==> src/rtl/ram_bist_64_8.sv <==
// March BIST engine for a single-port 64x8 RAM: write pattern, read/verify + write
// complement ascending, then read/verify complement descending.
module ram_bist_64_8 #(
  parameter int unsigned       DATA_W  = 8,
  parameter int unsigned       ADDR_W  = 6,
  parameter logic [DATA_W-1:0] PATTERN = 8'h55
) (
  input  logic              clk,
  input  logic              rst,
  input  logic              start,
  output logic              busy,
  output logic              done,
  output logic              pass,
  output logic [ADDR_W-1:0] fail_addr,
  output logic [DATA_W-1:0] fail_data,
  output logic [DATA_W-1:0] mem_data,
  output logic [ADDR_W-1:0] mem_addr,
  output logic              mem_we,
  input  logic [DATA_W-1:0] mem_q
);

  localparam logic [ADDR_W-1:0] ADDR_LAST = '1;
  localparam logic [ADDR_W-1:0] ADDR_ZERO = '0;

  typedef enum logic [2:0] {
    S_IDLE,
    S_W0,
    S_R0W1,
    S_R1,
    S_R1_DRAIN,
    S_DONE
  } state_t;

  state_t            state_q;
  logic              busy_q;
  logic              done_q;
  logic              pass_q;
  logic [ADDR_W-1:0] fail_addr_q;
  logic [DATA_W-1:0] fail_data_q;
  logic [DATA_W-1:0] mem_data_q;
  logic [ADDR_W-1:0] mem_addr_q;
  logic              mem_we_q;
  logic              cmp_valid_q;
  logic [ADDR_W-1:0] cmp_addr_q;

  logic              cmp_en_c;
  logic [DATA_W-1:0] cmp_exp_c;
  logic [ADDR_W-1:0] cmp_addr_c;
  logic              mismatch_c;

  // Select which compare is live this cycle; R1 compares lag the read by one cycle.
  always_comb begin
    cmp_en_c   = 1'b0;
    cmp_exp_c  = PATTERN;
    cmp_addr_c = mem_addr_q;
    if (state_q == S_R0W1 && mem_we_q) begin
      cmp_en_c   = 1'b1;
      cmp_exp_c  = PATTERN;
      cmp_addr_c = mem_addr_q;
    end else if ((state_q == S_R1 || state_q == S_R1_DRAIN) && cmp_valid_q) begin
      cmp_en_c   = 1'b1;
      cmp_exp_c  = ~PATTERN;
      cmp_addr_c = cmp_addr_q;
    end
    mismatch_c = cmp_en_c && (mem_q != cmp_exp_c);
  end

  // March sequencer; every RAM-side and result output is a flop.
  always_ff @(posedge clk) begin
    if (rst) begin
      state_q     <= S_IDLE;
      busy_q      <= 1'b0;
      done_q      <= 1'b0;
      pass_q      <= 1'b0;
      fail_addr_q <= '0;
      fail_data_q <= '0;
      mem_data_q  <= '0;
      mem_addr_q  <= '0;
      mem_we_q    <= 1'b0;
      cmp_valid_q <= 1'b0;
      cmp_addr_q  <= '0;
    end else begin
      done_q      <= 1'b0;
      cmp_valid_q <= 1'b0;
      if (mismatch_c) begin
        state_q     <= S_DONE;
        busy_q      <= 1'b0;
        done_q      <= 1'b1;
        pass_q      <= 1'b0;
        mem_we_q    <= 1'b0;
        fail_addr_q <= cmp_addr_c;
        fail_data_q <= mem_q;
      end else begin
        case (state_q)
          S_IDLE: begin
            mem_we_q <= 1'b0;
            if (start) begin
              state_q     <= S_W0;
              busy_q      <= 1'b1;
              pass_q      <= 1'b0;
              fail_addr_q <= '0;
              fail_data_q <= '0;
              mem_addr_q  <= '0;
              mem_data_q  <= PATTERN;
              mem_we_q    <= 1'b1;
            end
          end
          S_W0: begin
            if (mem_addr_q == ADDR_LAST) begin
              state_q    <= S_R0W1;
              mem_addr_q <= '0;
              mem_we_q   <= 1'b0;
            end else begin
              mem_addr_q <= mem_addr_q + ADDR_W'(1);
            end
          end
          S_R0W1: begin
            // mem_we_q low marks the read half of the address pair
            if (!mem_we_q) begin
              mem_we_q   <= 1'b1;
              mem_data_q <= ~PATTERN;
            end else if (mem_addr_q == ADDR_LAST) begin
              state_q    <= S_R1;
              mem_we_q   <= 1'b0;
            end else begin
              mem_addr_q <= mem_addr_q + ADDR_W'(1);
              mem_we_q   <= 1'b0;
            end
          end
          S_R1: begin
            cmp_valid_q <= 1'b1;
            cmp_addr_q  <= mem_addr_q;
            if (mem_addr_q == ADDR_ZERO) begin
              state_q <= S_R1_DRAIN;
            end else begin
              mem_addr_q <= mem_addr_q - ADDR_W'(1);
            end
          end
          S_R1_DRAIN: begin
            state_q <= S_DONE;
            busy_q  <= 1'b0;
            done_q  <= 1'b1;
            pass_q  <= 1'b1;
          end
          S_DONE: begin
            state_q  <= S_IDLE;
            mem_we_q <= 1'b0;
          end
          default: begin
            state_q  <= S_IDLE;
            busy_q   <= 1'b0;
            mem_we_q <= 1'b0;
          end
        endcase
      end
    end
  end

  assign busy      = busy_q;
  assign done      = done_q;
  assign pass      = pass_q;
  assign fail_addr = fail_addr_q;
  assign fail_data = fail_data_q;
  assign mem_data  = mem_data_q;
  assign mem_addr  = mem_addr_q;
  assign mem_we    = mem_we_q;

endmodule

==> config.mk <==
export PLATFORM = ihp-sg13g2
export DESIGN_NAME = ram_bist_64_8
export DESIGN_NICKNAME = d
export VERILOG_FILES = /design/src/rtl/ram_bist_64_8.sv
export SDC_FILE = /design/constraint.sdc
export NUM_CORES = 1
export LEC_CHECK = 0
export BUFFER_PORTS_ARGS = -buffer_cell sg13g2_buf_2
export CORE_ASPECT_RATIO = 1.4
export CORE_MARGIN = 24
export CORE_UTILIZATION = 51
export CTS_CLUSTER_SIZE = 8
export DETAILED_ROUTE_END_ITERATION = 16
export GPL_TIMING_DRIVEN = 0
export PLACE_DENSITY = 0.75
export SYNTH_ARGS = -nofsm -noshare
export SYNTH_HDL_FRONTEND = slang
export SYNTH_SLANG_ARGS = --single-unit
==> constraint.sdc <==
create_clock -name clk -period 1.1 [get_ports clk]
set_input_delay 0.11 -clock clk [delete_from_list [all_inputs] [get_ports clk]]
set_output_delay 0.11 -clock clk [all_outputs]
set_load 0.03 [all_outputs]
==> metrics, run 1 <==
Critical Path Slowest Stage Cell=dfrbpq_2; Slew HR=90.3%; Metal2 wire length=5450 µm; worst-path cell chain=buf_16 -> nand4_1 -> buf_4 -> o21ai_1 -> a221oi_1 -> nand3_1 -> buf_2 -> o21ai_1 -> a21oi_1; final wirelength=10100 µm; Place WS=-0.720 ns; CP arrival=1.41 ns; CP required=1.20 ns; CTS max path bufs=2; First-pass DRT Iterations=4; max-fanout violation count=0; Hold Path Class=in -> reg; setup_tns=-4.60 ns; Reg clk slew, reported paths=0.04 ns; initial antenna violation count=0; CTS tree=done; Final WS setup=-0.216 ns; Int Pwr=2.26 mW; Cells after Synth=262; clock sinks=36; post-route minimum period=1.32 ns; reg2reg start=mem_addr[3]; Storage cell area=around 1800 µm²; CP top delay family=compound AO/OA/AOI/OAI gates; core area=7690 µm²; clock latency at the later pin of the worst-skew pair=0.22 ns; area of the multi-input gates=2070 µm²; critical path startpoint=mem_addr[3]; Most common cell on crit path=o21ai_1; wire per inst=approximately 24 µm; switching fraction of total power=18.6%; CTS Buf Count=9; post-synth top area share=43.3%; Critical Path Source Type=flip-flop; Synth Warn #=1; hold_buf cts=0; antenna cell count=0; Layout Skew=0.00549 ns; share of layout cells above drive strength 1=31.1%; post-detail-place hpwl=6900 µm; Hold Fails Final Rpt=0; Slew Limit Fails=0; largest net degree at the start of global routing=9; Synth Area per Inst=15.6 µm²; Layout area overhead=45.3%; Die Span X=124 µm; fin area=5930 µm²; RSZ-0062 raised after global routing=true; placement-stage cell area=4900 µm²; # nets final=417; tapcell count=0; register share of total power=64.8%; top cells by area, synth=dfrbpq_1, a21oi_1, mux2_1; critical path depth=9; reg2reg end=mem_addr[3]; Post-Syn Area=4080 µm²; Sw Pwr=0.518 mW; vias in the first global route=2263; Initial Util=53.0%; first-pass GRT wire length=14800 µm; Pleak=160 nW; Fill cells=332; compound-cell area share of the yosys netlist=14.7%; Clock Power Share=24.4%; Final Hold Slack=0.0751 ns; most common cell after layout, fill and taps aside=buf_1; Site Rows=27; maximum vdd drop=between 3000 and 4000 µV; crit end category=flip-flop; Critical path buffers and inverters=3; Port Buf Inserts=41; Worst R2R Path Depth=9; combinational share of power=10.8%; fin crit share=120%; crit path kind=reg -> reg; Worst-Margin Slew=around 0.24 ns; status=finished with violations; gr usage total=7.02%; largest family of logic cells by synthesized area=simple AND/OR/NAND/NOR gates; Seq/Total Area, Yosys=43.3%; antenna viol nets, final=0; # H-tree levels=3; power per cell area=469 nW/µm²; Yosys reg bits=36; GRT Residual Overflow=0; io pins=43; Final Util=77.0%; die area=19000 µm²; failing checks=negative setup slack; largest stage delay on the critical path=approximately 0.21 ns; WL Metal3=4010 µm; Fmax achieved=760 MHz; Critical Path Fanout Max=5; detailed-route DRC error count=0; multiplexer area fraction after synthesis=6.23%; biggest area consumer among synthesized cells=dfrbpq_1; max-cap viol count=0; crit path to=mem_addr[3]; distinct cell type count after synthesis=31; vias per cell=slightly below 6; routability-driven placement congestion ratio=0.541; R2R setup slack=-0.22 ns; most frequent cells in the layout=buf_1, buf_2, tiehi; post-synthesis xor/xnor area fraction=0%; die height=approximately 150 µm; Via Count=2385; area share of and/or/nand/nor cells after synthesis=26.5%; endpoints failing setup=35; root buffer cell=buf_4; Metal4 routed WL=just under 600 µm; Post-synth top flop=dfrbpq_1; initial drt markers=171
==> layer usage <==
metal   GRT usage, %  part of all wire (%)
Metal2          19.3                    54
Metal3          9.92                    40
Metal4             0                   5.9
Metal5             0                     0
==> how the worst min path moves through the flow <==
stage,slack [ns],from,depth (start not counted),endpoint
2_1_floorplan,0.21,mem_q[3],2,fail_data[3]
3_3_place_gp,0.29,pass,2,pass
3_5_place_dp,0.29,fail_addr[2],2,fail_addr[2]
4_1_cts,0.07,mem_q[6],3,fail_data[6]
5_1_grt,0.06,mem_q[6],3,fail_data[6]
6_report,0.08,mem_q[6],3,fail_data[6]
==> area by class of cell <==
type	instances	share of cell area (%)
multi-input combinational	194	34.9
sequential	36	29.9
timing repair buffer	105	22.5
buffer	21	4.99
tie	36	4.41
clock buffer	12	2.57
clock inverter	4	0.367
inverter	3	0.276
==> timing repair <==
| item | 4_1_cts | 5_1_grt |
|---|---|---|
| pin swaps | 43 | 29 |
| setup endpoints to repair | 36 | 36 |
| resized for setup | 56 | 35 |
| setup buffers | 36 | 18 |
==> kinds of logic (layout without fill, tap and decap cells) <==
kind of cell / after synthesis / count (layout)
buf+inv: 31 / 145
compound gates: 61 / 61
simple gates: 119 / 119
flops: 36 / 36
mux: 14 / 14
other cells: 1 / 36
==> registers in the layout, summed over array words and instances, names as in the netlist <==
signal,flops
busy,1
fail_addr,6
pass,1
cmp_valid_q,1
done,1
cmp_addr_q,6
mem_we,1
state_q,3
fail_data,8
mem_addr,6
mem_data,2
==> worst reg2reg max path: cells and delay by family, from the launching register on <==
family / cells / stage delay [ns]
flops: 1 / 0.21
simple gates: 2 / 0.21
buf+inv: 3 / 0.32
compound gates: 4 / 0.44
==> power by group through the flow <==
stage | registers (mW) | clock network (mW) | logic, mW
final | 1.80 | 0.677 | 0.300
after CTS | 1.80 | 0.688 | 0.285
after detailed placement | 1.82 | 0 | 0.243
after global routing | 1.80 | 0.743 | 0.326
after floorplan | 1.83 | 0 | 0.153
after global placement | 1.82 | 0 | 0.232
==> Yosys cell counts, types with 3 or more instances <==
library cell  instances
a221oi_1              5
buf_1                18
nand4_1               3
a21oi_1              35
a22oi_1               6
or4_1                 3
buf_8                 9
o21ai_1              13
mux2_1               14
nor2b_1              20
nor2_1               11
nand2_1              28
inv_1                 3
dfrbpq_1             36
nand2b_1              7
nor3_1                4
nand3_1              20
and2_1                8
==> stage by stage <==
stage	instances	power (mW)
final	411	2.78
after global routing	411	2.87
after CTS	403	2.77
after detailed placement	355	2.06
after global placement	338	2.05
after floorplan	297	1.99
Power figures use the tool's default switching activity.
==> run 2: changes to the inputs <==
--- a/config.mk
+++ b/config.mk
@@ -5,10 +5,11 @@
 export SDC_FILE = /design/constraint.sdc
 export NUM_CORES = 1
 export LEC_CHECK = 0
+export ABC_AREA = 1
 export BUFFER_PORTS_ARGS = -buffer_cell sg13g2_buf_2
 export CORE_ASPECT_RATIO = 1.4
 export CORE_MARGIN = 24
-export CORE_UTILIZATION = 51
+export CORE_UTILIZATION = 50
 export CTS_CLUSTER_SIZE = 8
 export DETAILED_ROUTE_END_ITERATION = 16
 export GPL_TIMING_DRIVEN = 0
==> run 2 against run 1 <==
Clock power fell by 2%. Final area fell by 11%. Worst hold slack improved by 0.021 ns. Via count fell by 8.3%. Sequential share of layout area rose by 3.7 points. Combinational power rose to 7.8 times the previous value. Total power rose by 92%. Highest routed layer is now Metal5. Utilization fell by 2.3 points. Critical path type unchanged. Clock skew fell by 0.0029 ns. The flow still finishes with violations (negative setup slack). Setup slack improved by 0.12 ns. Largest power group unchanged. First-iteration DRC count rose by 35%. Wire length fell by 13%.
==> metrics, run 2 <==
Site Rows=26 (-3.7%); CTS max path bufs=2 (unchanged); max-cap viol count=0 (unchanged); CP required=1.19 ns (about the same); Sw Pwr=1.84 mW (+260%); max reg flops=8 (unchanged); vias in the first global route=2110 (-6.8%); detailed-route DRC error count=0 (unchanged); CP top delay family=simple AND/OR/NAND/NOR gates; CP arrival=1.29 ns (-0.12 ns); Final Power=5.34 mW (+92%); root buffer cell=buf_4; power per cell area=1010 nW/µm² (+120%); critical path startpoint=state_q[1]; Final WS setup=-0.0972 ns (+0.119 ns); Die Span X=120 µm (-2.5%); post-route minimum period=1.20 ns (-0.119 ns); largest net degree at the start of global routing=9 (unchanged); Final Hold Slack=0.0960 ns (+0.0208 ns); Min-Delay Startpoint=mem_q[3]; Post-synth top flop=dfrbpq_1; Post-synth top cells=nand2_1, nor2_1, dfrbpq_1, a21oi_1, inv_1; Layout Skew=0.00262 ns (-0.00286 ns); Hold Path Cell Cnt=3 (unchanged); CTS tree=done; Via Count=2187 (-8.3%); die height=149 µm (-2.8%); die area=18000 µm² (-5.3%); Synth Warn #=1 (unchanged); switching fraction of total power=34.4% (+16 points); clock sinks=36 (unchanged); core area=7080 µm² (-8.0%); routability-driven placement congestion ratio=0.531 (-1.8%); crit path kind=reg -> reg; largest stage delay on the critical path=0.22 ns (about the same); maximum vdd drop=7860 µV (+120%); Worst-Margin Slew=0.225 ns (-0.0181 ns); CTS Buf Count=9 (unchanged); vias per cell=5.40 (-6.9%); post-synth top area share=48.0% (+4.7 points); crit end category=flip-flop; distinct cell type count after synthesis=25 (-19%); Int Pwr=3.50 mW (+55%); wire per inst=21.6 µm (-12%); post-detail-place hpwl=5920 µm (-14%); failing checks=negative setup slack; worst-path cell chain=nor2_2 -> nand2_2 -> nand2_2 -> nand2_2 -> nor2_2 -> nor2_2 -> nand2_2 -> buf_8 -> buf_16 -> o21ai_1 -> a21oi_1; tapcell count=0 (unchanged); Critical Path Source Type=flip-flop; fin crit share=109% (-11 points); biggest area consumer among synthesized cells=dfrbpq_1; Initial Util=51.9% (-1.1 points); RSZ-0062 raised after global routing=true; final wirelength=8750 µm (-13%); Pleak=149 nW (-7.2%); initial drt markers=231 (+35%); reg2reg start=state_q[1]; First-pass DRT Iterations=4 (unchanged); gr usage total=6.80% (-0.22 points); Critical Path Fanout Max=6 (+1); antenna viol nets, final=0 (unchanged); first-pass GRT wire length=13200 µm (-11%); hold_buf cts=0 (unchanged); Post-Syn Area=3680 µm² (-9.8%); Seq/Total Area, Yosys=48.0% (+4.7 points); setup_tns=-1.59 ns (+3.01 ns); clock latency at the later pin of the worst-skew pair=0.22 ns (about the same); Clock Power Share=12.4% (-12 points); count leader, synth=nand2_1; reg2reg end=cmp_addr_q[3]; R2R setup slack=-0.1 ns (+0.12 ns); # nets final=411 (-1.4%); Yosys reg bits=36 (unchanged); Reg clk slew, reported paths=0.04 ns (about the same); Hold Path Class=in -> reg; combinational share of power=43.8% (+33 points); Critical Path Slowest Stage Cell=dfrbpq_2; endpoints failing setup=34 (-2.9%); share of layout cells above drive strength 1=34.1% (+2.9 points); Layout area overhead=43.9%; Critical path buffers and inverters=2 (-1); Slew Limit Fails=0 (unchanged); io pins=43 (unchanged); # H-tree levels=3 (unchanged); Fmax achieved=835 MHz (+9.9%); Cells after Synth=260 (-0.76%); Synth Area per Inst=14.1 µm² (-9.1%); top cells by area, synth=dfrbpq_1, nand2_1, nor2_1; most frequent cells in the layout=buf_1, buf_2, tiehi; GRT Residual Overflow=0 (unchanged); max-fanout violation count=0 (unchanged); Worst Hold Path EP=fail_data[3]; register share of total power=43.8% (-21 points); antenna cell count=0 (unchanged); Worst R2R Path Depth=11 (+2); Slew HR=91.0% (+0.72 points); Most common cell on crit path=nand2_2; Hold Fails Final Rpt=0 (unchanged); status=finished with violations; initial antenna violation count=0 (unchanged); Port Buf Inserts=42 (+2.4%)
run 2: cell types whose count changed after synthesis, sizes merged, moves of 4 or more:
cell    previous run  this run
buf               28        13
nand3             20        10
a21oi             35        25
nor3               4        11
and2               8         0
inv                3        25
a22oi              6        10
nor2              13        47
a221oi             5         0
mux2              14         0
nor2b             21         4
nand2             29        51
run 2: worst max path at each step:
stage	to	slack [ns]	cells past startpoint
detailed placement	fail_addr[2]	-0.41	12
finish	cmp_addr_q[3]	-0.1	11
global placement	mem_addr[5]	-0.23	10
global route	fail_data[6]	-0.17	12
CTS	fail_data[4]	-0.06	13
floorplan	fail_addr[0]	0.005	11
run 2: final cells by class:
type | instances | area, µm²
plain buffers | 13 | 143
clock buffers | 12 | 152
clock inverters | 4 | 21.8
fillers | 328 | 1790
inverters | 25 | 160
multi-input cells | 185 | 1780
flip-flops and latches | 36 | 1780
tie cells | 36 | 261
repair buffers | 94 | 996
run 2: cells by family (layout without fill, tap and decap cells):
family          after synthesis  in the layout  synth area share (%)
compound gates               50             50                  13.0
xor+xnor                      3              3                  1.18
buf+inv                      38            148                  7.75
flops                        36             36                  48.0
other cells                   1             36                 0.197
simple gates                132            132                  29.9
run 2: layer usage:
layer / vias to the layer above / part of all wire, % / global-route usage (%) / wire, µm
Metal2: 967 / 56 / 18.8 / 4880
Metal4: 4 / 6.5 / 0.372 / 571
Metal5: - / 0.37 / 0 / 32
Metal1: 1124 / - / - / -
Metal3: 92 / 37 / 9.23 / 3270
run 2: tightest hold or removal path: stages:
cell	delay, ns
buf_2	0.07
a22oi_1	0.08
nor2_1	0.04
run 2: stage by stage:
| step | cells | setup slack, ns | instance area (µm²) | util, % |
|---|---|---|---|---|
| final | 405 | -0.0972 | 5290 | 74.8 |
| after global routing | 405 | -0.169 | 5290 | 74.8 |
| after CTS | 398 | -0.0572 | 5060 | 71.6 |
| after detailed placement | 345 | -0.411 | 4380 | 61.9 |
| after global placement | 337 | -0.228 | 4330 | 61.1 |
| after floorplan | 295 | 0.00514 | 3940 | - |
run 2: power by group through the flow:
stage	Combinational (mW)	Sequential (mW)	Clock (mW)
2_1_floorplan	1.05	2.46	0
4_1_cts	2.07	2.33	0.675
5_1_grt	2.54	2.37	0.738
6_report	2.34	2.34	0.661
3_5_place_dp	1.68	2.34	0
3_3_place_gp	1.61	2.35	0
run 2: what timing repair did:
action | CTS | global route
setup endpoints to repair | 35 | 35
resized for setup | 44 | 25
setup buffers | 41 | 9
pin swaps | 19 | 22
==> run 3: changes to the inputs <==
--- a/config.mk
+++ b/config.mk
@@ -14,6 +14,7 @@
 export DETAILED_ROUTE_END_ITERATION = 16
 export GPL_TIMING_DRIVEN = 0
 export PLACE_DENSITY = 0.75
+export SKIP_CTS_REPAIR_TIMING = 1
 export SYNTH_ARGS = -nofsm -noshare
 export SYNTH_HDL_FRONTEND = slang
 export SYNTH_SLANG_ARGS = --single-unit
==> run 3 against run 2 <==
The run still ends with negative setup slack unresolved. Sequential power barely moved. Final area fell by 0.48%. Fmax fell by 4.7%. Utilization is 0.36 points lower. Die area stayed put. Via count down 1.3%. Cell count rose by 0.25%. Clock skew is 0.00078 ns higher. Wire length is 1.9% lower. Setup slack lost 0.060 ns. First-iteration DRC count grew 3.9%. Count of clock-buffer cells in the layout is the same. Critical path type unchanged. Critical endpoint is now fail_data[4].
==> metrics, run 3 (synthesis gave the netlist of run 2 again) <==
power per cell area=1000 nW/µm² (-0.39%); endpoints failing setup=33 (-2.9%); CP arrival=1.37 ns (+0.08 ns); most common cell after layout, fill and taps aside=buf_1; CTS tree=done; max reg flops=8 (unchanged); Slew HR=91.4% (+0.37 points); clock latency at the later pin of the worst-skew pair=0.23 ns (about the same); Final Util=74.4% (-0.36 points); Port Buf Inserts=42 (unchanged); antenna viol nets, final=0 (unchanged); routability-driven placement congestion ratio=0.531 (unchanged); crit path kind=reg -> reg; status=finished with violations; root buffer cell=buf_4; Critical Path Fanout Max=8 (+2); Pleak=149 nW (about the same); RSZ-0062 raised after global routing=true; CP required=1.21 ns (+0.02 ns); First-pass DRT Iterations=4 (unchanged); Min-Delay Startpoint=mem_q[3]; detailed-route DRC error count=0 (unchanged); Final Power=5.29 mW (-0.87%); failing checks=negative setup slack; GRT Residual Overflow=0 (unchanged); Worst-Margin Slew=0.216 ns (-0.00929 ns); io pins=43 (unchanged); most frequent cells in the layout=buf_1, buf_2, tiehi; CTS max path bufs=2 (unchanged); initial antenna violation count=0 (unchanged); vias in the first global route=1909 (-9.5%); wire per inst=21.1 µm (-2.2%); Die Span X=120 µm (unchanged); tapcell count=0 (unchanged); CTS Buf Count=9 (unchanged); # nets final=412 (+0.24%); gr usage total=6.11% (-0.69 points); die area=18000 µm² (unchanged); Worst R2R Path Depth=12 (+1); Fmax achieved=796 MHz (-4.7%); Via Count=2159 (-1.3%); fin area=5270 µm² (-0.48%); Critical Path Source Type=flip-flop; max-fanout violation count=0 (unchanged); post-detail-place hpwl=5920 µm (unchanged); max-cap viol count=0 (unchanged); R2R setup slack=-0.16 ns (-0.06 ns); first-pass GRT wire length=11800 µm (-11%); Worst Hold Path EP=fail_data[3]; Hold Path Class=in -> reg; Reg clk slew, reported paths=0.04 ns (about the same); # H-tree levels=3 (unchanged); Layout Skew=0.00341 ns (+0.000784 ns); maximum vdd drop=9940 µV (+26%); Hold Fails Final Rpt=0 (unchanged); Placed Instances=345 (unchanged); Final WS setup=-0.157 ns (-0.0596 ns); final wirelength=8580 µm (-1.9%); Final Non-Filler Cells=406 (+0.25%); Layout area overhead=43.2%; reg2reg end=fail_data[4]; post-route minimum period=1.26 ns (+0.0596 ns); crit end category=flip-flop; antenna cell count=0 (unchanged); clock sinks=36 (unchanged); Hold Path Cell Cnt=3 (unchanged); placement-stage cell area=4380 µm² (unchanged); Slew Limit Fails=0 (unchanged); Initial Util=51.9% (unchanged); die height=149 µm (unchanged); fin crit share=114% (+5.4 points); reg2reg start=state_q[2]; Site Rows=26 (unchanged); core area=7080 µm² (unchanged); vias per cell=5.32 (-1.5%); initial drt markers=240 (+3.9%); largest net degree at the start of global routing=9 (unchanged); share of layout cells above drive strength 1=32.5% (-1.6 points)
[run 3: worst max-delay path, stage by stage, from the launching register on]
cell and delay (ns):
dfrbpq_2 0.24, inv_4 0.05, nand2_2 0.06, nor2_2 0.09, nand2_2 0.08, a21oi_2 0.11
inv_1 0.07, nand2_2 0.07, nor2b_2 0.07, buf_8 0.09, buf_16 0.07, a22oi_1 0.09
nor2_1 0.05
[run 3: metal layers]
metal	wire length, µm	global-route usage [%]	up-vias	share of wire [%]
Metal4	509	0.106	2	5.9
Metal3	3270	8.58	77	38
Metal2	4800	16.7	958	56
Metal1	-	-	1122	-
Metal5	3	0	-	0.035
[run 3: layout make-up]
cell class                 instances  area (µm²)
clock buffer                      12         152
multi-input combinational        185        1780
timing repair buffer              95         971
inverter                          25         156
fill                             332        1810
clock inverter                     4        21.8
buffer                            13         143
sequential                        36        1780
tie                               36         261
[run 3: worst max path at each step]
stage	startpoint	endpoint	slack, ns	cells past startpoint
CTS	state_q[0]	fail_addr[4]	-0.44	12
floorplan	state_q[0]	fail_addr[0]	0.005	11
finish	state_q[2]	fail_data[4]	-0.16	12
global placement	state_q[0]	mem_addr[5]	-0.23	10
global route	state_q[1]	fail_data[4]	-0.24	12
detailed placement	state_q[0]	fail_addr[2]	-0.41	12
[run 3: power breakdown]
group | switching [mW] | internal (mW)
Clock | 0.323 | 0.341
Sequential | 0.183 | 2.13
Combinational | 1.32 | 0.992
[run 3: per-stage QoR]
step | hold WS (ns) | worst slack, ns | setup TNS, ns
final | 0.0891 | -0.157 | -2.53
after global routing | 0.0733 | -0.238 | -5.62
after CTS | 0.0829 | -0.437 | -8.64
after detailed placement | 0.285 | -0.411 | -7.92
after global placement | 0.280 | -0.228 | -4.78
after floorplan | 0.238 | 0.00514 | 0
